<file path="config.mk">
export PLATFORM = asap7
export DESIGN_NAME = counter_cin_sched
export DESIGN_NICKNAME = d
export VERILOG_FILES = /design/src/rtl/counter_cin_sched.sv
export SDC_FILE = /design/constraint.sdc
export NUM_CORES = 1
export LEC_CHECK = 0
export BUFFER_PORTS_ARGS = -buffer_cell BUFx4_ASAP7_75t_R
export CORE_MARGIN = 1.2
export CORE_UTILIZATION = 30
export CORNER = TC
export CTS_BUF_LIST = BUFx4_ASAP7_75t_R
export DETAILED_ROUTE_END_ITERATION = 6
export SLEW_MARGIN = 20
export SYNTH_ARGS = -nofsm -noshare
export SYNTH_HDL_FRONTEND = slang
export SYNTH_SLANG_ARGS = --single-unit
export TNS_END_PERCENT = 5
</file>
<file path="constraint.sdc">
# times in ps, capacitances in fF
create_clock -name clk -period 620 [get_ports clk]
set_input_delay 62 -clock clk [delete_from_list [all_inputs] [get_ports clk]]
set_output_delay 62 -clock clk [all_outputs]
set_load 1 [all_outputs]
</file>
<file path="src/rtl/counter_cin_sched.sv">
// ---------------------------------------------------------------------------
// counter_cin_sched
//   Sequencer for the 4-bit carry-in counter IP. It drives the counter's cin
//   with one-cycle pulses every div clocks and counts the carries the counter
//   produces (cin & cout). After target carries it stops and reports done.
//   An abort (stop) returns to IDLE at once with no done pulse.
//
// Ports
//   clk        in   1      system clock, rising edge
//   rst_n      in   1      asynchronous active-low reset
//   start      in   1      start request, level sampled at the edge
//   stop       in   1      abort request, level sampled at the edge
//   div        in   DIV_W  clocks between cin pulses (0 behaves as 1), captured at start
//   target     in   TGT_W  carries to collect, captured at start
//   cnt_cin    out  1      registered cin to the counter
//   cnt_cout   in   1      counter cout (combinational in the IP)
//   cnt_q      in   CNT_W  counter value, only snapshotted
//   busy       out  1      high while running
//   done       out  1      one-cycle completion pulse
//   carry_cnt  out  TGT_W  carries collected in the current/last run
//   q_snap     out  CNT_W  cnt_q captured at completion or abort
// ---------------------------------------------------------------------------
module counter_cin_sched #(
    parameter int CNT_W = 4,
    parameter int DIV_W = 16,
    parameter int TGT_W = 8
) (
    input  logic             clk,
    input  logic             rst_n,
    input  logic             start,
    input  logic             stop,
    input  logic [DIV_W-1:0] div,
    input  logic [TGT_W-1:0] target,
    output logic             cnt_cin,
    input  logic             cnt_cout,
    input  logic [CNT_W-1:0] cnt_q,
    output logic             busy,
    output logic             done,
    output logic [TGT_W-1:0] carry_cnt,
    output logic [CNT_W-1:0] q_snap
);

    typedef enum logic [1:0] {
        ST_IDLE = 2'd0,
        ST_RUN  = 2'd1,
        ST_DONE = 2'd2
    } state_t;

    state_t           state_reg, state_next;
    logic [DIV_W-1:0] presc_reg, presc_next;
    logic [DIV_W-1:0] div_reg,   div_next;
    logic [TGT_W-1:0] tgt_reg,   tgt_next;
    logic [TGT_W-1:0] carry_reg, carry_next;
    logic [CNT_W-1:0] qsnap_reg, qsnap_next;
    logic             cin_reg,   cin_next;
    logic             done_reg,  done_next;

    // Saturating increment of the carry counter; target bounds it in practice.
    logic [TGT_W-1:0] carry_inc;
    logic             carry_hit;

    assign carry_inc = (&carry_reg) ? carry_reg : carry_reg + TGT_W'(1);
    // A carry is only ours if we were driving cin in that cycle.
    assign carry_hit = cin_reg & cnt_cout;

    always_ff @(posedge clk or negedge rst_n) begin
        if (!rst_n) begin
            state_reg <= ST_IDLE;
            presc_reg <= '0;
            div_reg   <= DIV_W'(1);
            tgt_reg   <= '0;
            carry_reg <= '0;
            qsnap_reg <= '0;
            cin_reg   <= 1'b0;
            done_reg  <= 1'b0;
        end else begin
            state_reg <= state_next;
            presc_reg <= presc_next;
            div_reg   <= div_next;
            tgt_reg   <= tgt_next;
            carry_reg <= carry_next;
            qsnap_reg <= qsnap_next;
            cin_reg   <= cin_next;
            done_reg  <= done_next;
        end
    end

    always_comb begin
        state_next = state_reg;
        presc_next = presc_reg;
        div_next   = div_reg;
        tgt_next   = tgt_reg;
        carry_next = carry_reg;
        qsnap_next = qsnap_reg;
        cin_next   = 1'b0;
        done_next  = 1'b0;

        case (state_reg)
            ST_IDLE: begin
                // start wins over a simultaneous stop; stop alone is a no-op here
                if (start) begin
                    div_next   = (div == '0) ? DIV_W'(1) : div;
                    tgt_next   = target;
                    carry_next = '0;
                    presc_next = '0;
                    if (target == '0) begin
                        state_next = ST_DONE;
                        done_next  = 1'b1;
                    end else begin
                        state_next = ST_RUN;
                    end
                end
            end

            ST_RUN: begin
                if (stop) begin
                    // Abort beats a final carry on the same edge; count is held.
                    state_next = ST_IDLE;
                    qsnap_next = cnt_q;
                end else if (carry_hit && (carry_inc == tgt_reg)) begin
                    carry_next = carry_inc;
                    state_next = ST_DONE;
                    done_next  = 1'b1;
                    qsnap_next = cnt_q;
                end else begin
                    if (carry_hit) begin
                        carry_next = carry_inc;
                    end
                    // Pulse goes out in the cycle after the prescaler wraps.
                    if (presc_reg == div_reg - DIV_W'(1)) begin
                        presc_next = '0;
                        cin_next   = 1'b1;
                    end else begin
                        presc_next = presc_reg + DIV_W'(1);
                    end
                end
            end

            ST_DONE: begin
                state_next = ST_IDLE;
            end

            default: begin
                state_next = ST_IDLE;
            end
        endcase
    end

    assign cnt_cin   = cin_reg;
    assign busy      = (state_reg == ST_RUN);
    assign done      = done_reg;
    assign carry_cnt = carry_reg;
    assign q_snap    = qsnap_reg;

endmodule

</file>
=== After elaboration in Yosys (flattened, before gate mapping) ===
Cells that the tools add are included.

* Register bits after elaboration: 56
* Output and inout bits: 15
* Logic and storage cells: 60

* Add/subtract/negate cells: 3
* Equal/unequal tests: 8
* Muxes and demuxes: 28
* Bitwise gates (word level): 1
* Reductions and logical operators: 12

{| class="wikitable"
|+ Operator list
! cell !! count
|-
| two-way mux 16 bit || 5
|-
| two-way mux 8 bit || 5
|-
| one-hot mux 16 bit (2 select lines) || 1
|-
| adder 16 x 1 -> 16 bit (second input constant) || 1
|-
| equality test 16 bit || 1
|-
| logical NOT 16 bit || 1
|-
| one-hot mux 8 bit (2 select lines) || 1
|-
| subtractor 16 x 1 -> 16 bit (second input constant) || 1
|-
| adder 8 x 1 -> 8 bit (second input constant) || 1
|-
| equality test 8 bit || 1
|-
| logical NOT 8 bit || 1
|-
| two-way mux 1 bit || 8
|-
| two-way mux 2 bit || 4
|-
| two-way mux 4 bit || 2
|-
| AND reduction 4 bit || 2
|-
| AND reduction 8 bit || 1
|-
| inequality test 2 bit (second input constant) || 3
|-
| AND reduction 2 bit || 3
|-
| one-hot mux 2 bit (2 select lines) || 1
|-
| nonzero test 2 bit || 2
|-
| inequality test 3 x 1 -> 1 bit (second input constant) || 1
|-
| inequality test 3 x 2 -> 1 bit (second input constant) || 1
|-
| equality test 2 x 1 -> 1 bit (second input constant) || 1
|-
| logical NOT 2 bit || 1
|-
| 3 further kinds || 3
|}

=== Logic depth before layout (Yosys ltp) ===
Gate-level depths: netlist of the first run.

* Word-level depth: 7
* Gate-level depth with buffers: 10
* Depth with buffers taken out: 7

=== Worst setup path after synthesis of the first run ===
OpenSTA, ideal clock, no wires.

* Path kind: register -> register
* Start point: register carry_reg[1], in the netlist carry_cnt[1]
* End point: register qsnap_reg[0], in the netlist q_snap[0]
* Data arrival time: 363.7 ps
* Slack: 229.6 ps
* Stages on the path, launching flop included: 10
* Path buffers: 2
* Clock period less this slack: 390.4 ps
* Path through: DFFASRHQNx1 > OR3x1 > BUFx3 > OR4x1 > OA21x2 > OR4x1 > OR5x1 > BUFx3 > AO21x1 > AOI21x1

* Word-level cells in the longest chain between the ends: 6
* Elaborated cells between the ends (all ways): 7
* Classes of those cells: add/sub: 1; eq/ne: 1; mux: 1; reduce/logical: 4

{| class="wikitable"
|+ RTL lines
! element !! RTL line !! source
|-
| start, declared || 53 || <nowiki>logic [TGT_W-1:0] carry_reg, carry_next;</nowiki>
|-
| start signal, assigned || 81 || <nowiki>carry_reg <= carry_next;</nowiki>
|-
| adder 8 x 1 -> 8 bit / AND reduction 8 bit (equally long branches) || 62 || <nowiki>assign carry_inc = (&carry_reg) ? carry_reg : carry_reg + TGT_W'(1);</nowiki>
|-
| two-way mux 8 bit * || 62 ||
|-
| equality test 8 bit * || 120 || <nowiki>end else if (carry_hit && (carry_inc == tgt_reg)) begin</nowiki>
|-
| logical AND 1 bit * || 120 ||
|-
| nonzero test 2 bit (no source line) * || n/a ||
|-
| AND reduction 2 bit (no source line) * || n/a ||
|-
| end signal, assigned || 82 || <nowiki>qsnap_reg <= qsnap_next;</nowiki>
|-
| end, declared || 54 || <nowiki>logic [CNT_W-1:0] qsnap_reg, qsnap_next;</nowiki>
|}

Mark *: on every way between the ends. The rest lies on a longest branch, timed or not.
A chain may end at the register's enable or synchronous reset.

=== Worst setup path in the final report of the first run ===
* Start point: register carry_reg[5], in the netlist carry_cnt[5]
* End point: register presc_reg[8]

* Word-level cells in the longest chain between the ends: 6
* Elaborated cells between the ends (all ways): 7
* Classes of those cells: add/sub: 1; eq/ne: 2; mux: 1; reduce/logical: 3

{| class="wikitable"
|+ RTL lines
! element !! RTL line !! source
|-
| adder 8 x 1 -> 8 bit / AND reduction 8 bit (equally long branches) || 62 ||
|-
| two-way mux 8 bit * || 62 ||
|-
| equality test 8 bit * || 120 ||
|-
| logical AND 1 bit * || 120 ||
|-
| inequality test 2 bit (no source line) * || n/a ||
|-
| AND reduction 4 bit (no source line) * || n/a ||
|-
| end signal, assigned || 78 || <nowiki>presc_reg <= presc_next;</nowiki>
|-
| end, declared || 50 || <nowiki>logic [DIV_W-1:0] presc_reg, presc_next;</nowiki>
|}

Marked as above.

==> results of run 1 <==
==> metrics by stage <==
step	hold slack, ps	utilization (%)	setup WS (ps)
3_3_place_gp	58.8	35.3	195
3_5_place_dp	58.6	35.3	189
2_1_floorplan	35.3	-	230
6_report	18.2	35.9	182
5_1_grt	19.3	35.9	171
4_1_cts	21.6	35.7	184
==> routing by layer <==
metal | GRT usage, % | share of wire, % | vias to the layer above | routed length, um
M2 | 12.6 | 41 | 2320 | 477
M7 | 0 | 0 | - | 0
M3 | 10.7 | 49 | 188 | 566
M5 | 1.50 | 2.6 | 0 | 30
M1 | - | - | 1586 | -
M6 | 0 | 0 | 0 | 0
M4 | 1.47 | 6.9 | 30 | 80
==> cell type report <==
cell class	count	area [um^2]
Fill cell	887	119
Multi-Input combinational cell	287	32.1
Sequential cell	56	21.2
Timing Repair Buffer	50	5.18
Tap cell	100	2.92
Tie cell	56	2.45
Inverter	48	2.10
Clock buffer	6	0.612
Clock inverter	2	0.146
==> Yosys cell counts <==
| master | n |
|---|---|
| NOR2x1 | 35 |
| DFFASRHQNx1 | 56 |
| AOI22x1 | 1 |
| AO21x1 | 34 |
| OR5x1 | 8 |
| AND5x1 | 6 |
| NAND2x1 | 9 |
| INVx1 | 48 |
| NOR3x1 | 2 |
| BUFx2 | 10 |
| AOI211x1 | 4 |
| XOR2x2 | 15 |
| OAI21x1 | 5 |
| OAI22x1 | 9 |
| AO22x1 | 10 |
| AO22x2 | 8 |
| OR4x1 | 14 |
| BUFx3 | 8 |
| BUFx6f | 3 |
| OA211x2 | 6 |
| XNOR2x2 | 23 |
| OR2x2 | 5 |
| AO32x1 | 6 |
| AOI21x1 | 10 |
| AND5x2 | 1 |
| OA21x2 | 9 |
| AND4x1 | 12 |
| AND3x1 | 25 |
| TIEHIx1 | 1 |
| XNOR2x1 | 1 |
| NAND3x1 | 1 |
| AND2x2 | 13 |
| OR3x1 | 14 |
| OA31x2 | 1 |
==> worst max-delay path: cells and delay by family (launching register included) <==
kind / cells / cell delay [ps]
xor+xnor: 1 / 37
flops: 1 / 93
simple gates: 3 / 189
compound gates: 3 / 108
==> worst max-delay path by stage <==
stage	start	endpoint	slack [ps]	cells past startpoint
after floorplan	carry_cnt[1]	q_snap[0]	230	9
after global placement	carry_cnt[4]	presc_reg[1]	195	7
after detailed placement	carry_cnt[4]	q_snap[2]	189	7
after CTS	carry_cnt[4]	presc_reg[8]	184	7
after global routing	carry_cnt[5]	presc_reg[12]	171	7
final	carry_cnt[5]	presc_reg[8]	182	7
==> power groups by stage <==
stage	logic, uW	registers (uW)	clock network, uW
2_1_floorplan	105	115	0
3_3_place_gp	119	121	0
3_5_place_dp	121	121	0
4_1_cts	121	118	55.0
5_1_grt	127	120	57.6
6_report	121	118	53.5
==> kinds of logic after synthesis <==
logic type / after synthesis / synth area share, %
AND/OR/NAND/NOR: 145 / 24.2
other: 1 / 0.0763
AO/OA/AOI/OAI: 103 / 20.8
buffers and inverters: 69 / 6.92
flip-flops: 56 / 37.0
XOR/XNOR: 39 / 10.9
==> impl_metrics.json, run 1 <==
{
  "cts_tree": "built",
  "grt_overflow": 0,
  "pwr-share-seq_pct": 40.3,
  "r2r_end": "presc_reg[8]",
  "power_switching_uw": 110,
  "via_count": 4124,
  "ctsHtreeMaxLevel": 2,
  "setup_violations": 0,
  "p_int_uw": 183,
  "cts_made_buffers": 5,
  "cts_resized": 0,
  "viasPerCell": 6.82,
  "swShare_pct": 37.4,
  "final_cell_mix": "DFFASRHQNx1, TIEHIx1, BUFx4, INVx1, NOR2x1",
  "finalMaxSlewViolations": 0,
  "fin_area_um2": 66.7,
  "hpwl_um": 893,
  "dp_cells": 595,
  "crit_arrival_ps": 495,
  "cts_sinks": 56,
  "post-cts-setup-buffer-count": 0,
  "num_rows": 50,
  "synth_largest_area_cell": "DFFASRHQNx1",
  "path_max_fanout": 15,
  "clk_latency_ps": 62,
  "ys_types": 34,
  "grt_util_all_layers_pct": 5.40,
  "avgRoutedWirePerCell_um": 1.91,
  "area_delta_synth_final_pct": 16.4,
  "leakagePower_uw": 0.0459,
  "critPathKind": "reg2reg",
  "ant_nets": 0,
  "drtIter0Drc": 100,
  "worst_pin_slew_ps": 143,
  "max-vdd-ir-drop_uv": 1070,
  "root_buffer": "BUFx4",
  "cp.required_ps": 676,
  "synth_area_um2": 57.3,
  "grt_pass1_vias": 3760,
  "cts_hold_repair.buffers": 0,
  "dpl_cell_area_um2": 65.6,
  "path_clk_slew_ps": 31,
  "dieArea_um2": 263,
  "p_clk_share_pct": 18.3,
  "startpoint_type": "register",
  "syn_inst": 413,
  "ys_seq_elements": 56,
  "critical_path.cell_chain": "OR4x1, NOR3x1, OA21x2, XNOR2x2, OR5x1, AO22x1, AO22x2",
  "drcViolationCount": 0,
  "die_w_um": 16.2,
  "firstDrtPassIters": 4,
  "initial_core_util_pct": 30.8,
  "p_total_uw": 293,
  "fmax_mhz": 2280,
  "ff2ff_setup_slack_ps": 182,
  "diodes": 0,
  "fin_skew_ps": 5.25,
  "period_share_pct": 70.7,
  "hp-class": "in2async",
  "ys_seq_area_share_pct": 37.0,
  "crit_slowest_cell": "DFFASRHQNx1",
  "cts_buffer_depth": 2,
  "fin_cells": 605,
  "hold_viol_final": 0,
  "slew_headroom_pct": 55.4,
  "die_y_um": 16.2,
  "synth.area.top_cells": "DFFASRHQNx1, XNOR2x2, NOR2x1",
  "power.density_mw_per_mm2": 4390,
  "grt_pass1_wl_um": 1860,
  "r2r-start": "carry_cnt[5]",
  "final_nets": 537,
  "rsz0062_at_grt": "no",
  "setup_tns_ps": 0,
  "wl_um": 1150,
  "cp_slowest_stage_delay_ps": 93,
  "finalWeightedCongestion": 0.551,
  "synth_top_cell_area_share_pct": 37.0,
  "core_um2": 186,
  "yosysWarnings": 1,
  "cap_violations": 0,
  "layout-drive-gt1-share_pct": 27.5,
  "io_buffer_count": 47,
  "share_comb_of_total_power_pct": 41.4,
  "io_pins": 48,
  "syn_avg_cell_area_um2": 0.139,
  "period_needed_ps": 438,
  "reg2reg_depth": 7,
  "status": "finished, final reports clean",
  "cp-end-kind": "register",
  "grt_max_degree": 57
}
(Power assumes the default switching activity.)
==> inputs of run 2 (changes only) <==
==> constraint.sdc (replaced) <==
# times in ps, capacitances in fF
create_clock -name clk -period 400 [get_ports clk]
set_input_delay 40 -clock clk [delete_from_list [all_inputs] [get_ports clk]]
set_output_delay 40 -clock clk [all_outputs]
set_load 1 [all_outputs]
==> impl_metrics.json, run 2 (synthesis results as in run 1) <==
{
  "period_share_pct": 97.3,
  "power.density_mw_per_mm2": 6650,
  "crit_arrival_ps": 432,
  "filler_cell_count": 882,
  "hold_viol_final": 0,
  "rsz0062_at_grt": "no",
  "startpoint_type": "register",
  "hold_depth": 3,
  "multiInputGateArea_um2": 32.1,
  "hpwl_um": 915,
  "via_count": 4261,
  "ctsHtreeMaxLevel": 2,
  "critical_path.cell_chain": "AND3x1, AND5x1, XNOR2x2, OA211x2, AND5x1, NOR2x1, AO22x1",
  "grt_pass1_vias": 3939,
  "area_delta_synth_final_pct": 21.8,
  "cts_tree": "built",
  "min_to": "q_snap[0]",
  "cts_made_buffers": 5,
  "slew_headroom_pct": 56.0,
  "leakagePower_uw": 0.0505,
  "fin_area_um2": 69.8,
  "period_needed_ps": 389,
  "cp.required_ps": 443,
  "max-vdd-ir-drop_uv": 2300,
  "hp-class": "in2reg",
  "ff_latch_area_um2": 21.2,
  "post-cts-setup-buffer-count": 0,
  "io_buffer_count": 47,
  "drtIter0Drc": 132,
  "p_clk_share_pct": 17.8,
  "fmax_mhz": 2570,
  "holdWs_ps": 1.83,
  "cp-end-kind": "register",
  "path_clk_slew_ps": 32,
  "worstHoldStart": "cnt_q[0]",
  "status": "finished, final reports clean",
  "grt_overflow": 0,
  "dieArea_um2": 263,
  "ff2ff_setup_slack_ps": 11,
  "finalWeightedCongestion": 0.544,
  "die_y_um": 16.2,
  "initial_core_util_pct": 30.8,
  "wl_um": 1170,
  "diodes": 0,
  "io_pins": 48,
  "top_layer_used": "M5",
  "finalMaxSlewViolations": 0,
  "share_comb_of_total_power_pct": 44.4,
  "core_um2": 186,
  "m3_length_um": 581,
  "crit_slowest_cell": "DFFASRHQNx1",
  "ant_nets": 0,
  "cts_buffer_depth": 2,
  "firstDrtPassIters": 3,
  "power_switching_uw": 172,
  "grt_util_all_layers_pct": 5.51,
  "dpl_cell_area_um2": 67.6,
  "cp_slowest_stage_delay_ps": 73,
  "grt_max_degree": 57,
  "setup_violations": 0,
  "num_rows": 50,
  "layout-drive-gt1-share_pct": 33.2,
  "root_buffer": "BUFx4",
  "clk_latency_ps": 62,
  "swShare_pct": 36.9,
  "avgRoutedWirePerCell_um": 1.82,
  "final_nets": 577,
  "r2r-start": "div_reg[6]",
  "die_w_um": 16.2,
  "reg2reg_depth": 7,
  "drcViolationCount": 0,
  "wl_m4_um": 74,
  "path_max_fanout": 14,
  "r2r_end": "presc_reg[10]",
  "pwr-share-seq_pct": 37.9,
  "wl_m2_um": 488,
  "p_int_uw": 293,
  "fin_skew_ps": 5.17,
  "setup_tns_ps": 0,
  "cap_violations": 0,
  "final_cell_mix": "DFFASRHQNx1, TIEHIx1, BUFx4, INVx1, NOR2x1",
  "critPathKind": "reg2reg",
  "cts_sinks": 56,
  "crit_top_cell": "AND5x1",
  "grt_pass1_wl_um": 1890,
  "worst_pin_slew_ps": 141,
  "viasPerCell": 6.61
}
==> run 2: changes by cell type in the layout (fill, tap and decap cells not counted) <==
cell    change
BUFx3      +22
BUFx2      +20
BUFx6f      -2
OR3x1       -1
OR3x2       +1
OR5x1       -1
OR5x2       +1
==> run 2: worst max path at each step <==
stage | start | endpoint | slack, ps | cells after the start
global route | div_reg[6] | presc_reg[10] | 2 | 7
floorplan | carry_cnt[1] | q_snap[0] | 10 | 9
global placement | carry_cnt[1] | q_snap[3] | 12 | 7
detailed placement | carry_cnt[0] | q_snap[2] | 4 | 7
CTS | carry_cnt[0] | q_snap[2] | 3 | 7
finish | div_reg[6] | presc_reg[10] | 11 | 7
==> run 2: final cells by class <==
| class | count | area share [%] |
|---|---|---|
| well taps | 100 | 4.18 |
| repair buffers | 90 | 11.8 |
| inverters | 48 | 3.01 |
| tie cells | 56 | 3.51 |
| clock inverters | 2 | 0.209 |
| flip-flops and latches | 56 | 30.4 |
| clock buffers | 6 | 0.877 |
| multi-input cells | 287 | 46.0 |
==> run 2: what timing repair did <==
item,4_1_cts,5_1_grt
hold buffers,3,17
gates resized for setup,0,2
setup endpoints to repair,0,14
hold endpoints to repair,3,17
==> run 2: power groups by stage <==
stage / registers (uW) / logic [uW] / clock network [uW]
after detailed placement: 180 / 203 / 0
after global placement: 180 / 200 / 0
final: 176 / 206 / 82.6
after floorplan: 179 / 162 / 0
after CTS: 176 / 204 / 84.9
after global routing: 178 / 216 / 89.8
==> run 2: worst max-delay path: cells and delay by family, from the launching register on <==
kind | cells | cell delay [ps]
flops | 1 | 73
xor+xnor | 1 | 38
simple gates | 4 | 181
compound gates | 2 | 75
==> run 2: routing by layer <==
layer	vias up	track usage, %
M3	162	11.0
M5	0	1.42
M4	25	1.50
M1	1666	-
M2	2408	12.9
M7	-	0
M6	0	0
==> run 2: metrics by stage <==
step                      util, %  setup WS (ps)  instances  power [uW]
after detailed placement     36.3           3.82        617         383
after CTS                    36.9           2.90        628         464
after global placement       36.3           11.7        617         380
final                        37.6           10.6        645         464
after global routing         37.6           2.27        645         484
after floorplan                 -           9.59        468         341
==> inputs of run 3 (changes only) <==
--- a/config.mk
+++ b/config.mk
@@ -6,7 +6,7 @@
 export NUM_CORES = 1
 export LEC_CHECK = 0
 export BUFFER_PORTS_ARGS = -buffer_cell BUFx4_ASAP7_75t_R
-export CORE_MARGIN = 1.2
+export CORE_ASPECT_RATIO = 0.9
 export CORE_UTILIZATION = 30
 export CORNER = TC
 export CTS_BUF_LIST = BUFx4_ASAP7_75t_R
==> impl_metrics.json, run 3 (synthesis results as in run 1) <==
{
  "cts_sinks": 56,
  "rsz0062_at_grt": "no",
  "cts_tree": "built",
  "swShare_pct": 36.5,
  "critPathKind": "reg2reg",
  "num_rows": 48,
  "filler_cell_count": 913,
  "hold_viol_final": 0,
  "wl_m4_um": 74,
  "slew_headroom_pct": 55.8,
  "via_count": 4226,
  "p_int_uw": 294,
  "p_clk_share_pct": 18.1,
  "dieArea_um2": 250,
  "path_max_fanout": 15,
  "drtIter0Drc": 124,
  "final_nets": 562,
  "power_switching_uw": 169,
  "initial_core_util_pct": 30.4,
  "ant_nets": 0,
  "die_y_um": 15.1,
  "grt_pass1_vias": 3833,
  "fmax_mhz": 2570,
  "cp-end-kind": "register",
  "grt_util_all_layers_pct": 5.74,
  "post-route-util_pct": 36.5,
  "grt_pass1_wl_um": 1880,
  "post-cts-setup-buffer-count": 0,
  "firstDrtPassIters": 4,
  "top_layer_used": "M5",
  "finalWeightedCongestion": 0.575,
  "crit_arrival_ps": 433,
  "final_cell_mix": "DFFASRHQNx1, TIEHIx1, BUFx4, INVx1, NOR2x1",
  "cp.required_ps": 444,
  "hpwl_um": 907,
  "holdWs_ps": 0.449,
  "io_pins": 48,
  "setup_violations": 0,
  "area_delta_synth_final_pct": 19.9,
  "grt_max_degree": 57,
  "status": "finished, final reports clean",
  "period_needed_ps": 389,
  "period_share_pct": 97.3,
  "r2r-start": "carry_cnt[0]",
  "ctsHtreeMaxLevel": 2,
  "cts_buffer_depth": 2,
  "drcViolationCount": 0,
  "reg2reg_depth": 8,
  "setup_tns_ps": 0,
  "wl_m2_um": 516,
  "root_buffer": "BUFx4",
  "cts_made_buffers": 5,
  "clk_latency_ps": 61,
  "viasPerCell": 6.75,
  "core_um2": 188,
  "path_clk_slew_ps": 28,
  "leakagePower_uw": 0.0497,
  "share_comb_of_total_power_pct": 44.1,
  "wl_um": 1160,
  "die_w_um": 16.6,
  "ff2ff_setup_slack_ps": 11,
  "r2r_end": "presc_reg[10]",
  "max-vdd-ir-drop_uv": 1910,
  "grt_overflow": 0,
  "startpoint": "carry_cnt[0]",
  "pwr-share-seq_pct": 37.9,
  "worst_pin_slew_ps": 142,
  "layout-drive-gt1-share_pct": 31.3,
  "power.density_mw_per_mm2": 6750,
  "cap_violations": 0,
  "io_buffer_count": 47,
  "m3_length_um": 535,
  "startpoint_type": "register",
  "hp-class": "in2async",
  "fin_skew_ps": 4.48,
  "finalMaxSlewViolations": 0,
  "avgRoutedWirePerCell_um": 1.85,
  "diodes": 0
}
## run 3: layer usage
layer | track usage [%] | vias up
M1 | - | 1636
M2 | 14.4 | 2368
M3 | 10.5 | 198
M4 | 1.31 | 24
M5 | 1.98 | 0
M6 | 0 | 0
M7 | 0 | -
## run 3: worst max-delay path: stages (launching register included)
cell and delay (ps):
DFFASRHQNx1 71, OR3x2 54, OR4x1 49, OA21x2 27, OR4x1 40, OR5x1 49, OAI21x1 14, BUFx3 34
AO22x1 31
## run 3: power groups by stage
stage          combinational, uW  clock (uW)  sequential (uW)
2_1_floorplan                162           0              179
3_3_place_gp                 201           0              180
3_5_place_dp                 203           0              180
4_1_cts                      203        85.5              176
5_1_grt                      215        89.6              178
6_report                     204        83.8              176
## run 3: how the worst max path moves through the flow
stage / to / slack (ps) / cells past startpoint
floorplan: q_snap[0] / 10 / 9
global placement: presc_reg[3] / 15 / 8
detailed placement: presc_reg[3] / 7 / 8
CTS: presc_reg[3] / 5 / 8
global route: presc_reg[10] / 1 / 8
finish: presc_reg[10] / 11 / 8
## run 3: area by class of cell
class / instances / area [um^2] / share of cell area [%]
clock buffers: 7 / 0.714 / 1.04
inverters: 48 / 2.10 / 3.06
clock inverters: 1 / 0.0583 / 0.0849
tie cells: 56 / 2.45 / 3.56
multi-input cells: 287 / 32.1 / 46.7
repair buffers: 75 / 7.28 / 10.6
well taps: 96 / 2.80 / 4.07
flip-flops and latches: 56 / 21.2 / 30.9
## run 3: through the flow
step	power (uW)	cell area, um^2	setup WS [ps]	instances
2_1_floorplan	341	59.7	9.59	468
3_3_place_gp	380	67.5	14.8	612
3_5_place_dp	383	67.5	7.28	612
4_1_cts	465	68.2	4.65	620
5_1_grt	483	68.7	1.05	626
6_report	464	68.7	10.7	626
## run 3: timing repair
item                                    4_1_cts  5_1_grt
hold endpoints to repair                      0        6
gates resized for setup                       0        2
endpoints found under the setup margin        0       14
hold buffers                                  0        6
